`src/rtl/exc_pkg.sv`:
```
//------------------------------------------------------------------------------
// Module   : exc_pkg
// Purpose  : Shared cause codes, handler vectors, fatal codes and FSM states.
// Revision : 1.0 - initial release
//------------------------------------------------------------------------------
`default_nettype none

package exc_pkg;

    localparam logic [1:0] CAUSE_ILLEGAL = 2'b00;
    localparam logic [1:0] CAUSE_DIV0    = 2'b01;
    localparam logic [1:0] CAUSE_LS      = 2'b10;
    localparam logic [1:0] CAUSE_ADDR    = 2'b11;

    localparam logic [15:0] VEC_ILLEGAL = 16'h02BC;
    localparam logic [15:0] VEC_DIV0    = 16'h030C;
    localparam logic [15:0] VEC_LS      = 16'h02E4;
    localparam logic [15:0] VEC_ADDR    = 16'h0334;

    localparam logic [1:0] FATAL_NESTED  = 2'b01;
    localparam logic [1:0] FATAL_TIMEOUT = 2'b10;

    typedef enum logic [2:0] {
        ST_IDLE     = 3'd0,
        ST_FLUSH    = 3'd1,
        ST_REDIRECT = 3'd2,
        ST_HANDLER  = 3'd3,
        ST_RETURN   = 3'd4,
        ST_HALT     = 3'd5
    } exc_state_t;

endpackage

`default_nettype wire

```
`src/rtl/exc_vector_lut.sv`:
```
//------------------------------------------------------------------------------
// Module   : exc_vector_lut
// Purpose  : Combinational cause-to-handler-vector lookup.
// Revision : 1.0 - initial release
//------------------------------------------------------------------------------
`default_nettype none

module exc_vector_lut
    import exc_pkg::*;
(
    input  logic [1:0]  cause,
    output logic [15:0] vector
);

    always_comb begin
        vector = 16'h0000;
        case (cause)
            CAUSE_ILLEGAL: vector = VEC_ILLEGAL;
            CAUSE_DIV0:    vector = VEC_DIV0;
            CAUSE_LS:      vector = VEC_LS;
            CAUSE_ADDR:    vector = VEC_ADDR;
            default:       vector = 16'h0000;
        endcase
    end

endmodule

`default_nettype wire

```
`src/rtl/exc_ctrl.sv`:
```
//------------------------------------------------------------------------------
// Module   : exc_ctrl
// Purpose  : Exception sequencer: flush, redirect to handler, ERET return.
// Revision : 1.0 - initial release
//------------------------------------------------------------------------------
`default_nettype none

module exc_ctrl
    import exc_pkg::*;
#(
    parameter int FLUSH_TIMEOUT = 64,
    parameter int CNT_W         = 8
)(
    input  logic             clk,
    input  logic             rst_n,
    input  logic             commit_valid,
    input  logic             commit_exc,
    input  logic [1:0]       commit_cause,
    input  logic [31:0]      commit_pc,
    input  logic             commit_eret,
    input  logic             flush_done,
    output logic             flush_req,
    output logic             redirect_valid,
    output logic [31:0]      redirect_pc,
    output logic [31:0]      epc,
    output logic [1:0]       cause,
    output logic             in_handler,
    output logic             busy,
    output logic             fatal,
    output logic [1:0]       fatal_code,
    output logic [CNT_W-1:0] exc_count [4]
);

    localparam int TO_W = (FLUSH_TIMEOUT > 1) ? $clog2(FLUSH_TIMEOUT) : 1;

    exc_state_t       r_state;
    exc_state_t       w_next_state;
    logic [TO_W-1:0]  r_to_cnt;
    logic [31:0]      r_epc;
    logic [1:0]       r_cause;
    logic [31:0]      r_redirect_pc;
    logic [1:0]       r_fatal_code;
    logic [CNT_W-1:0] r_exc_count [4];
    logic [15:0]      w_vector;
    logic             w_exc;
    logic             w_eret;
    logic             w_timeout;

    assign w_exc     = commit_valid & commit_exc;
    assign w_eret    = commit_valid & commit_eret;
    assign w_timeout = (r_to_cnt == TO_W'(FLUSH_TIMEOUT - 1));

    exc_vector_lut u_vector_lut (
        .cause  (r_cause),
        .vector (w_vector)
    );

    always_ff @(posedge clk or negedge rst_n) begin
        if (!rst_n) r_state <= ST_IDLE;
        else        r_state <= w_next_state;
    end

    always_comb begin
        w_next_state = r_state;
        case (r_state)
            ST_IDLE:     if (w_exc) w_next_state = ST_FLUSH;
            ST_FLUSH: begin
                if (flush_done)     w_next_state = ST_REDIRECT;
                else if (w_timeout) w_next_state = ST_HALT;
            end
            ST_REDIRECT: w_next_state = ST_HANDLER;
            ST_HANDLER: begin
                // A nested exception outranks a simultaneous ERET.
                if (w_exc)       w_next_state = ST_HALT;
                else if (w_eret) w_next_state = ST_RETURN;
            end
            ST_RETURN:   w_next_state = ST_IDLE;
            ST_HALT:     w_next_state = ST_HALT;
            default:     w_next_state = ST_IDLE;
        endcase
    end

    always_ff @(posedge clk or negedge rst_n) begin
        if (!rst_n) begin
            r_to_cnt      <= '0;
            r_epc         <= '0;
            r_cause       <= '0;
            r_redirect_pc <= '0;
            r_fatal_code  <= '0;
            for (int i = 0; i < 4; i++) r_exc_count[i] <= '0;
        end else begin
            r_to_cnt <= (r_state == ST_FLUSH) ? r_to_cnt + TO_W'(1) : '0;

            if (r_state == ST_IDLE && w_exc) begin
                r_epc   <= commit_pc;
                r_cause <= commit_cause;
                if (!(&r_exc_count[commit_cause]))
                    r_exc_count[commit_cause] <= r_exc_count[commit_cause] + CNT_W'(1);
            end

            // Target is captured on the edge entering the pulse state so it
            // is stable for the whole pulse and held afterwards.
            if (w_next_state == ST_REDIRECT && r_state == ST_FLUSH)
                r_redirect_pc <= {16'h0000, w_vector};
            if (w_next_state == ST_RETURN && r_state == ST_HANDLER)
                r_redirect_pc <= r_epc + 32'd4;

            if (w_next_state == ST_HALT && r_state != ST_HALT)
                r_fatal_code <= (r_state == ST_HANDLER) ? FATAL_NESTED : FATAL_TIMEOUT;
        end
    end

    assign flush_req      = (r_state == ST_FLUSH) || (r_state == ST_HALT);
    assign redirect_valid = (r_state == ST_REDIRECT) || (r_state == ST_RETURN);
    assign redirect_pc    = r_redirect_pc;
    assign epc            = r_epc;
    assign cause          = r_cause;
    assign in_handler     = (r_state == ST_HANDLER);
    assign busy           = (r_state != ST_IDLE);
    assign fatal          = (r_state == ST_HALT);
    assign fatal_code     = r_fatal_code;
    assign exc_count      = r_exc_count;

endmodule

`default_nettype wire

```
`config.mk`:
```
export PLATFORM = ihp-sg13g2
export DESIGN_NAME = exc_ctrl
export DESIGN_NICKNAME = d
export VERILOG_FILES = /design/src/rtl/exc_pkg.sv /design/src/rtl/exc_vector_lut.sv /design/src/rtl/exc_ctrl.sv
export SDC_FILE = /design/constraint.sdc
export NUM_CORES = 1
export LEC_CHECK = 0
export BUFFER_PORTS_ARGS = -buffer_cell sg13g2_buf_2
export CORE_MARGIN = 18
export CORE_UTILIZATION = 45
export CTS_CLUSTER_DIAMETER = 50
export DETAILED_ROUTE_END_ITERATION = 10
export MAX_ROUTING_LAYER = Metal4
export PLACE_DENSITY = 0.71
export SYNTH_ARGS = -nofsm -noshare
export SYNTH_HDL_FRONTEND = slang
export SYNTH_SLANG_ARGS = --single-unit
```
`constraint.sdc`:
```
create_clock -name clk -period 3.9 [get_ports clk]
set_input_delay 0.195 -clock clk [delete_from_list [all_inputs] [get_ports clk]]
set_output_delay 0.195 -clock clk [all_outputs]
set_load 0.1 [all_outputs]
```
Word level (Yosys, flattened, before mapping)
Cells that the tools add are included.
{"block": "word_totals", "ff_bits": 109, "latchBits": 0, "ram_bits": 0, "mem_bits_ro": 0, "inputBits": 40, "out_inout_bits": 105, "elab_cells": 62, "memories": 0}
{"block": "op_classes", "add_sub_neg": 3, "mul": 0, "n_div": 0, "order_cmp": 2, "n_eq_ne": 13, "shifts": 0, "n_mux": 17, "bitwise_logic": 4, "reduce_logical": 13}
{"op": "32-bit 2-to-1 mux", "count": 2}
{"op": "16-bit one-hot mux with 4 select lines", "count": 1}
{"op": "32-bit by 3-bit adder with 32-bit output (second input constant)", "count": 1}
{"op": "32-bit bitwise mux", "count": 1}
{"op": "8-bit 2-to-1 mux", "count": 3}
{"op": "8-bit binary-select mux with 2-bit select", "count": 1}
{"op": "8-bit demux with 2-bit select", "count": 1}
{"op": "3-bit 2-to-1 mux", "count": 5}
{"op": "3-bit one-hot mux with 5 select lines", "count": 1}
{"op": "3-bit == test (second input constant)", "count": 4}
{"op": "3-bit by 2-bit == test with 1-bit output (second input constant)", "count": 3}
{"op": "8-bit by 1-bit adder with 8-bit output (second input constant)", "count": 1}
{"op": "8-bit AND reduction", "count": 1}
{"op": "6-bit by 1-bit adder with 6-bit output (second input constant)", "count": 1}
{"op": "6-bit == test (second input constant)", "count": 1}
{"op": "6-bit 2-to-1 mux", "count": 1}
{"op": "1-bit logical AND", "count": 5}
{"op": "2-bit == test (second input constant)", "count": 2}
{"op": "3-bit by 1-bit == test with 1-bit output (second input constant)", "count": 1}
{"op": "3-bit >= comparator (second input constant)", "count": 1}
{"op": "3-bit zero test", "count": 1}
{"op": "3-bit by 1-bit < comparator with 1-bit output (second input constant)", "count": 1}
{"op": "3-bit inequality test (second input constant)", "count": 1}
{"op": "2-bit NOT with 3-bit output", "count": 1}
{"op": "other kinds (9)", "count": 11}

Depth between registers and ports, before layout
Gate-level depths: netlist of the first run.
{"block": "depth", "ltp_word": 8, "ltp_mapped": 8}

By module
From an unflattened synthesis of the first run, not the netlist that was laid out.
{"block": "hier_totals", "cells_unflattened": 484, "area_unflattened_um2": 10287.6}
{"module": "exc_ctrl", "n_inst": 1, "cells_per_inst": 466, "area_each_um2": 10146.1, "seq_area_each_um2": 5339.8}
{"module": "exc_vector_lut", "n_inst": 1, "cells_per_inst": 18, "area_each_um2": 141.5, "seq_area_each_um2": 0.0}

Worst setup path before layout of the first run
OpenSTA, ideal clock, no wires.
{"block": "synth_timing", "path_type": "register -> output", "start": "reg r_state[0]", "end": "out fatal", "t_arrival_ns": 1.539, "slack_ns": 2.166, "stages_incl_launch_ff": 5, "n_path_buf": 1, "cell_sequence": "dfrbpq_1 > buf_1 > nor2b_1 > nand2_1 > inv_1"}
{"block": "synth_between", "elab_chain_cells": 1}
{"element": "from (decl)", "line": "exc_ctrl.sv:36", "text": "exc_state_t r_state;"}
{"element": "from (signal assigned)", "line": "exc_ctrl.sv:60", "text": "else r_state <= w_next_state;"}
{"element": "3-bit == test", "line": "exc_ctrl.sv:120", "text": "assign fatal = (r_state == ST_HALT);"}
{"element": "to (decl)", "line": "exc_ctrl.sv:29", "text": "output logic fatal,"}
Every way passes these cells.

Worst setup path after layout of the first run
{"block": "layout_timing", "start": "reg r_state[2]", "end": "reg r_exc_count (netlist bit exc_count[10])"}
{"block": "layout_between", "elab_chain_cells": 3}
{"element": "3-bit zero test", "line": "exc_ctrl.sv:94", "text": "if (r_state == ST_IDLE && w_exc) begin"}
{"element": "1-bit logical AND", "line": "exc_ctrl.sv:94"}
{"element": "2-bit AND reduction (no line)"}
{"element": "to (signal, indexed assignment)", "line": "exc_ctrl.sv:98", "text": "r_exc_count[commit_cause] <= r_exc_count[commit_cause] + CNT_W'(1);"}
{"element": "to (decl)", "line": "exc_ctrl.sv:43", "text": "logic [CNT_W-1:0] r_exc_count [4];"}
Every way passes these cells.
A chain may end at the register's enable or synchronous reset.

==> flow_metrics.py, run 1 <==
metrics = {
    "global_routing": {
        "grt_max_degree": 17,
        "antenna_found_initial": 0,
        "first_global_vias": 4247,
        "track_usage": 0.112,
        "grt_overflow": 0,
        "grt_pass1_wl_microns": 31200,
    },
    "detailed_routing": {
        "top_layer": "Metal4",
        "via_per_inst": 6.26,
        "wl_per_cell_microns": 32.6,
        "firstDrtPassIters": 4,
        "final_antenna_net_count": 0,
        "wl_metal4_microns": 334,
        "metal2_length_microns": 10700,
        "drc": 0,
        "wl_microns": 20400,
        "drtIter0Drc": 235,
        "vias": 3915,
        "wl_metal3_microns": 9360,
    },
    "run_status": {
        "status": "finished with violations",
        "violations": "max-fanout violations",
    },
    "min_path": {
        "holdCritStartpoint": "commit_pc[23]",
        "holdCritPathClass": "in -> reg",
    },
    "power": {
        "p_seq_frac": 0.414,
        "p_leak_nw": 713,
        "power_density_mw_per_mm2": 465,
        "p_sw_mw": 2.23,
        "p_clk_frac": 0.170,
        "ir_worst_vdd_uv": 8530,
        "p_sw_frac": 0.406,
        "p_comb_frac": 0.416,
        "p_int_mw": 3.27,
        "power_mw": 5.50,
    },
    "floorplan": {
        "rows": 39,
        "start_util": 0.456,
        "ioPinCount": 145,
        "dieArea_sq_mm": 0.0342,
        "die_h_microns": 185,
        "core_sq_mm": 0.0219,
        "nWellTaps": 0,
        "die_w_microns": 185,
    },
    "final_layout": {
        "final_area_sq_mm": 0.0118,
        "drive_gt1_frac": 0.261,
        "fillCellCount": 1153,
        "nets": 664,
        "diodes": 0,
        "fin_util": 0.541,
        "syn_to_final_growth_pct": 18.5,
        "stdcell_count": 625,
        "seqCellArea_sq_mm": 0.00534,
        "multi_input_area_sq_mm": 0.00406,
    },
    "worst_setup_path": {
        "critPathLaunchType": "register",
        "required_ps": 4070,
        "end_kind": "register",
        "startpoint": "r_state[2]",
        "worstPathArrival_ps": 2150,
        "worst-setup-path-type": "reg -> reg",
        "r2r_start": "r_state[2]",
        "cp_max_fo": 8,
    },
    "timing": {
        "timing.final.ws_setup_ps": 1930,
        "rsz0062_at_grt": "false",
        "drv_fanout": 1,
        "relSlewSlack": 0.693,
        "tightestPinTransition_ps": 769,
        "fmax_mhz": 507,
        "fin_tns_setup_ps": 0,
        "worst_hold_slack_ps": 59.2,
        "slew_viol_final": 0,
        "fin_crit_sh": 0.506,
        "min_period_ps": 1970,
        "hold_viol": 0,
        "final-setup-viol-count": 0,
        "skew_ps": 6.24,
    },
    "clocking": {
        "postCtsSetupBuffers": 0,
        "clockRootBuffer": "buf_8",
        "clkTransAtPathRegs_ps": 30,
        "htree_num_levels": 4,
        "clock_sinks": 109,
        "clockBufferDepth": 2,
        "cts_hold_buffers": 0,
        "clk_latency_ps": 300,
        "cts_resized": 0,
        "tritoncts": "done",
        "numCtsBuffers": 17,
    },
    "place": {
        "dp.cells": 605,
        "dpl_cell_area_sq_mm": 0.0111,
        "gp_congestion": 0.675,
        "dp_slack_ps": 1860,
        "port_buffers": 144,
        "hpwl_microns": 16000,
    },
    "synthesis": {
        "synth_warnings": 1,
        "yosysMostFrequentCell": "dfrbpq_1",
        "syn-num-nets": 496,
        "synth-seq-cells": 109,
        "synth_top_area_share": 0.535,
        "avgSynthCellArea_sq_um": 21.9,
        "syn-cell-area_sq_mm": 0.00998,
        "yosysSeqAreaShare": 0.535,
        "synth_cell_type_count": 31,
        "synth_top_area_cell": "dfrbpq_1",
        "synth_ff_type": "dfrbpq_1",
        "synth_commonest_cells": "dfrbpq_1, mux2_1, nand2_1, and2_1, xnor2_1",
        "synthTopCellsByArea": "dfrbpq_1, mux2_1, mux4_1",
        "synth_cells": 456,
    },
    "job": {
        "max-cap-violations": 0,
    },
}
==> power by group through the flow <==
stage / clock (mW) / sequential, mW / combinational (mW)
final: 0.938 / 2.28 / 2.29
after global routing: 0.991 / 2.32 / 2.39
after CTS: 0.950 / 2.28 / 2.31
after detailed placement: 0 / 2.29 / 2.30
after global placement: 0 / 2.29 / 2.27
after floorplan: 0 / 3.35 / 0.800
==> worst max-delay path, cell delays in order, from the launching register on <==
cell      delay (ps)
dfrbpq_1         240
nor3_1           210
and3_1           210
buf_1            230
nand4_1          700
mux2_1           270
==> worst paths after layout <==
kind / to / slack [ps] / cells past startpoint
max: exc_count[10] / 1930 / 5
min: epc[23] / 60 / 3
max reg2reg: exc_count[10] / 1930 / 5
min reg2reg: fatal_code[0] / 290 / 2
max in group asynchronous: epc[22] / 2750 / 5
min in group asynchronous: exc_count[20] / 140 / 1
==> layer usage <==
layer   GRT usage  vias to the layer above
Metal1          -                     2012
Metal2      0.197                     1837
Metal3      0.132                       66
Metal4   0.000527                        0
Metal5          -                        -
==> layout make-up <==
class | instances | area share
clock inverter | 3 | 0.00138
timing repair buffer | 182 | 0.134
sequential | 109 | 0.452
inverter | 15 | 0.00690
clock buffer | 17 | 0.0634
multi-input combinational | 299 | 0.343
==> cells in the final DEF, fill, tap and decap left out, drive strengths merged, types with 4 or more instances in the layout <==
| cell type | n |
|---|---|
| nand3 | 12 |
| nand2 | 30 |
| nand4 | 14 |
| nor3 | 7 |
| xor2 | 20 |
| nor4 | 9 |
| xnor2 | 21 |
| nand2b | 4 |
| buf | 199 |
| and2 | 29 |
| mux4 | 8 |
| o21ai | 16 |
| inv | 18 |
| dfrbpq | 109 |
| and4 | 5 |
| nor2b | 5 |
| mux2 | 94 |
| nor2 | 12 |
==> registers in the layout (all words and copies together) (netlist names) <==
register	cells
epc	32
exc_count	32
redirect_pc	32
r_to_cnt	6
r_state	3
cause	2
fatal_code	2
==> kinds of logic (layout without fill, tap and decap cells) <==
logic type             after synthesis  in the layout  share of synthesized area
multiplexers                       102            102                      0.201
AO/OA/AOI/OAI                       22             22                     0.0216
flip-flops                         109            109                      0.535
XOR/XNOR                            41             41                     0.0596
AND/OR/NAND/NOR                    134            134                      0.124
buffers and inverters               48            217                     0.0582
(Power assumes the default switching activity.)
==> run 2: changes to the inputs <==
- clock period: 3.9 -> 1.85 ns (I/O delays scaled with it)
==> run 2 against run 1 <==
  * The run still ends with max-fanout violations unresolved
  * Sequential power is 110% higher
  * Clock-buffer cell count is the same
  * Combinational power is 110% higher
  * Sequential cell count unchanged
  * Non-clock buffer count increased by 47
  * Worst setup slack worse by 1700 ps
  * Core utilization rose by 3.0 points
  * Die area did not move
  * Cell count grew 7.5%
  * Critical path type unchanged
  * Critical endpoint is now exc_count[17]
==> flow_metrics.py, run 2 (synthesis results as in run 1) <==
metrics = {
    "timing": {
        "timing.final.ws_setup_ps": 202,
        "slew_viol_final": 0,
        "fin_tns_setup_ps": 0,
        "hold_viol": 0,
        "relSlewSlack": 0.867,
        "worst_hold_slack_ps": 47.5,
        "rsz0062_at_grt": "false",
        "drv_fanout": 1,
        "fin_crit_sh": 0.891,
        "final-setup-viol-count": 0,
        "tightestPinTransition_ps": 333,
        "skew_ps": 3.75,
        "fmax_mhz": 607,
        "min_period_ps": 1650,
    },
    "detailed_routing": {
        "firstDrtPassIters": 6,
        "final_antenna_net_count": 0,
        "drc": 0,
        "wl_microns": 20600,
        "vias": 4007,
        "via_per_inst": 5.96,
        "wl_per_cell_microns": 30.6,
        "drtIter0Drc": 227,
    },
    "run_status": {
        "violations": "max-fanout violations",
        "status": "finished with violations",
    },
    "global_routing": {
        "antenna_found_initial": 0,
        "grt_pass1_wl_microns": 31400,
        "grt_max_degree": 17,
        "track_usage": 0.112,
        "first_global_vias": 4380,
        "grt_overflow": 0,
    },
    "min_path": {
        "holdCritPathClass": "in -> async",
    },
    "final_layout": {
        "nets": 711,
        "drive_gt1_frac": 0.249,
        "diodes": 0,
        "final_cell_mix": "buf_2, dfrbpq_1, mux2_1",
        "syn_to_final_growth_pct": 25.1,
        "layout_commonest_cell": "buf_2",
    },
    "power": {
        "p_clk_frac": 0.168,
        "ir_worst_vdd_uv": 7710,
        "p_seq_frac": 0.413,
        "p_sw_frac": 0.404,
        "p_comb_frac": 0.420,
        "p_sw_mw": 4.71,
        "power_density_mw_per_mm2": 934,
        "p_int_mw": 6.95,
        "p_leak_nw": 678,
    },
    "worst_setup_path": {
        "end_kind": "register",
        "crit_top_cell": "nand4_1",
        "crit_buf_inv": 1,
        "cp_top_family": "simple AND/OR/NAND/NOR gates",
        "r2r_cells": 6,
        "rrSetupSlack_ps": 200,
        "crit_path_max_incr_delay_ps": 260,
        "worstPathArrival_ps": 1820,
        "r2r_end": "exc_count[17]",
        "required_ps": 2020,
        "critPathLaunchType": "register",
        "crit_path_top_delay_cell": "mux4_1",
        "worst-setup-path-type": "reg -> reg",
        "r2r_start": "exc_count[0]",
        "cp_max_fo": 8,
        "crit_chain": "mux4_1, nand4_1, or3_1, nand4_1, buf_1, mux2_1",
    },
    "clocking": {
        "clockBufferDepth": 2,
        "clock_sinks": 109,
        "clockRootBuffer": "buf_8",
        "tritoncts": "done",
        "numCtsBuffers": 17,
        "htree_num_levels": 4,
        "cts_resized": 0,
        "cts_hold_buffers": 33,
        "clkTransAtPathRegs_ps": 30,
        "clk_latency_ps": 290,
        "postCtsSetupBuffers": 0,
    },
    "floorplan": {
        "core_sq_mm": 0.0219,
        "ioPinCount": 145,
        "dieArea_sq_mm": 0.0342,
        "start_util": 0.456,
        "rows": 39,
        "die_h_microns": 185,
        "die_w_microns": 185,
        "nWellTaps": 0,
    },
    "place": {
        "hpwl_microns": 16000,
        "port_buffers": 144,
        "dp_slack_ps": 207,
        "gp_congestion": 0.687,
    },
    "job": {
        "max-cap-violations": 0,
    },
}
run 2: routing by layer:
layer	up-vias	GRT usage	wire length [microns]	share of wire
Metal1	2115	-	-	-
Metal2	1837	0.195	10800	0.52
Metal3	55	0.134	9460	0.46
Metal4	0	0.000132	342	0.017
Metal5	-	-	0	0
run 2: worst max path at each step:
stage,startpoint,to,cells past startpoint
2_1_floorplan,r_state[0],redirect_pc[0],8
3_5_place_dp,r_to_cnt[0],redirect_pc[15],6
3_3_place_gp,commit_cause[1],exc_count[17],8
6_report,exc_count[0],exc_count[17],6
4_1_cts,r_to_cnt[0],redirect_pc[15],6
5_1_grt,r_to_cnt[0],redirect_pc[18],6
run 2: final cells by class:
| class | count | area (sq um) |
|---|---|---|
| clock buffers | 17 | 749 |
| clock inverters | 3 | 16.3 |
| fillers | 1143 | 9380 |
| inverters | 15 | 81.6 |
| multi-input cells | 299 | 4060 |
| flip-flops and latches | 109 | 5340 |
| repair buffers | 229 | 2240 |
run 2: stage by stage:
stage	utilization	instances	total power, mW	cell area [sq um]
finish	0.571	672	11.7	12500
global route	0.571	672	12.1	12500
global placement	0.511	619	9.64	11200
CTS	0.571	672	11.7	12500
floorplan	-	456	8.75	9980
detailed placement	0.511	619	9.71	11200
run 2: power groups by stage:
stage	Combinational, mW	Sequential [mW]	Clock (mW)
global placement	4.82	4.82	0
CTS	4.92	4.82	2.00
detailed placement	4.86	4.85	0
global route	5.12	4.91	2.07
finish	4.89	4.81	1.96
floorplan	1.69	7.06	0
run 2: worst register-to-register path: stages, from the launching register on:
cell,delay (ps)
dfrbpq_1,240
mux4_1,260
nand4_1,230
or3_1,250
nand4_1,70
buf_1,260
mux2_1,230
==> run 3: changes to the inputs <==
- PLACE_DENSITY: 0.71 -> 0.66
==> run 3 against run 2 <==
  * The run still ends with max-fanout violations unresolved
  * Sequential power about the same
  * Combinational power up 0.8%
  * Global-route usage up 0.10 points
  * Routed wire length down 1.0%
  * Core utilization up 0.075 points
  * Clock-buffer cell count unchanged
  * Non-clock buffer count down 2
  * Power up 0.15%
  * Clock power about the same
  * Register-to-register slack worse by 30 ps
  * Maximum frequency down 1.8%
  * Sequential share of layout area down 0.056 points
==> flow_metrics.py, run 3 (synthesis results as in run 1) <==
metrics = {
    "floorplan": {
        "core_sq_mm": 0.0219,
        "dieArea_sq_mm": 0.0342,
        "nWellTaps": 0,
        "die_w_microns": 185,
        "rows": 39,
        "start_util": 0.456,
        "ioPinCount": 145,
        "die_h_microns": 185,
    },
    "worst_setup_path": {
        "worstPathArrival_ps": 1860,
        "crit_chain": "mux4_1, nand4_1, or3_1, nand4_1, mux2_1",
        "required_ps": 2030,
        "worst-setup-path-type": "reg -> reg",
        "startpoint": "exc_count[0]",
        "end_kind": "register",
        "critPathLaunchType": "register",
        "crit_top_cell": "nand4_1",
        "cp_max_fo": 8,
        "r2r_start": "exc_count[0]",
        "crit_path_top_delay_cell": "nand4_1",
        "crit_path_max_incr_delay_ps": 610,
    },
    "run_status": {
        "violations": "max-fanout violations",
        "status": "finished with violations",
    },
    "clocking": {
        "clockRootBuffer": "buf_8",
        "cts_resized": 0,
        "clockBufferDepth": 2,
        "tritoncts": "done",
        "clkTransAtPathRegs_ps": 30,
        "clock_sinks": 109,
        "cts_hold_buffers": 33,
        "postCtsSetupBuffers": 0,
        "clk_latency_ps": 310,
        "numCtsBuffers": 17,
        "htree_num_levels": 4,
    },
    "min_path": {
        "holdCritPathClass": "in -> async",
    },
    "power": {
        "power_density_mw_per_mm2": 934,
        "p_sw_mw": 4.71,
        "p_clk_frac": 0.168,
        "power_mw": 11.7,
        "p_sw_frac": 0.403,
        "p_leak_nw": 681,
        "p_int_mw": 6.96,
        "p_comb_frac": 0.422,
        "ir_worst_vdd_uv": 10600,
        "p_seq_frac": 0.410,
    },
    "detailed_routing": {
        "metal2_length_microns": 11300,
        "firstDrtPassIters": 4,
        "wl_per_cell_microns": 30.4,
        "drc": 0,
        "drtIter0Drc": 200,
        "vias": 3969,
        "via_per_inst": 5.92,
        "wl_metal3_microns": 8860,
        "final_antenna_net_count": 0,
        "wl_metal4_microns": 231,
        "wl_microns": 20400,
    },
    "final_layout": {
        "stdcell_count": 670,
        "layout_commonest_cell": "buf_2",
        "final_area_sq_mm": 0.0125,
        "final_cell_mix": "buf_2, dfrbpq_1, mux2_1",
        "drive_gt1_frac": 0.251,
        "fillCellCount": 1134,
        "syn_to_final_growth_pct": 25.3,
        "diodes": 0,
        "nets": 709,
    },
    "global_routing": {
        "grt_pass1_wl_microns": 31300,
        "grt_max_degree": 17,
        "track_usage": 0.113,
        "antenna_found_initial": 0,
        "first_global_vias": 4412,
        "grt_overflow": 0,
    },
    "timing": {
        "fin_crit_sh": 0.907,
        "tightestPinTransition_ps": 715,
        "final-setup-viol-count": 0,
        "skew_ps": 11.5,
        "min_period_ps": 1680,
        "timing.final.ws_setup_ps": 171,
        "fmax_mhz": 596,
        "rsz0062_at_grt": "false",
        "fin_tns_setup_ps": 0,
        "relSlewSlack": 0.715,
        "drv_fanout": 1,
        "hold_viol": 0,
        "slew_viol_final": 0,
    },
    "place": {
        "dp_slack_ps": 22.0,
        "gp_congestion": 0.655,
        "port_buffers": 144,
        "dpl_cell_area_sq_mm": 0.0112,
        "hpwl_microns": 15800,
        "dp.cells": 617,
    },
    "job": {
        "max-cap-violations": 0,
    },
}
run 3: metal layers:
metal / up-vias / track usage / part of all wire
Metal4: 0 / 0.00171 / 0.011
Metal1: 2104 / - / -
Metal5: - / - / 0
Metal2: 1832 / 0.205 / 0.55
Metal3: 33 / 0.128 / 0.44
run 3: cell type report:
class	instances	area, sq um	area share
Clock buffer	17	749	0.0599
Sequential cell	109	5340	0.427
Inverter	15	81.6	0.00653
Clock inverter	3	16.3	0.00131
Multi-Input combinational cell	299	4060	0.325
Timing Repair Buffer	227	2260	0.181
run 3: path summary, 6_finish.rpt:
check                             endpoint  slack, ps  cells past startpoint
setup / recovery             exc_count[11]        170                      5
hold / removal               exc_count[12]         30                      1
setup reg to reg             exc_count[11]        170                      5
hold reg to reg              fatal_code[0]        290                      2
max in group asynchronous  redirect_pc[26]       1250                      3
min in group clk                r_state[0]        110                      4
run 3: worst max-delay path: cells and delay by family (launching register included):
| family | cells | cell delay (ps) |
|---|---|---|
| AND/OR/NAND/NOR | 3 | 840 |
| multiplexers | 2 | 520 |
| flip-flops | 1 | 200 |
run 3: through the flow:
step                      hold slack, ps  utilization
final                               29.1        0.572
after global routing                1.38        0.572
after CTS                           15.9        0.572
after detailed placement             270        0.512
after global placement               258        0.512
after floorplan                      188            -
run 3: power groups by stage:
stage               Clock [mW]  Combinational (mW)  Sequential, mW
floorplan                    0                1.69            7.06
global placement             0                4.86            4.80
detailed placement           0                4.90            4.82
CTS                       1.99                4.96            4.79
global route              2.08                5.16            4.88
finish                    1.96                4.93            4.79
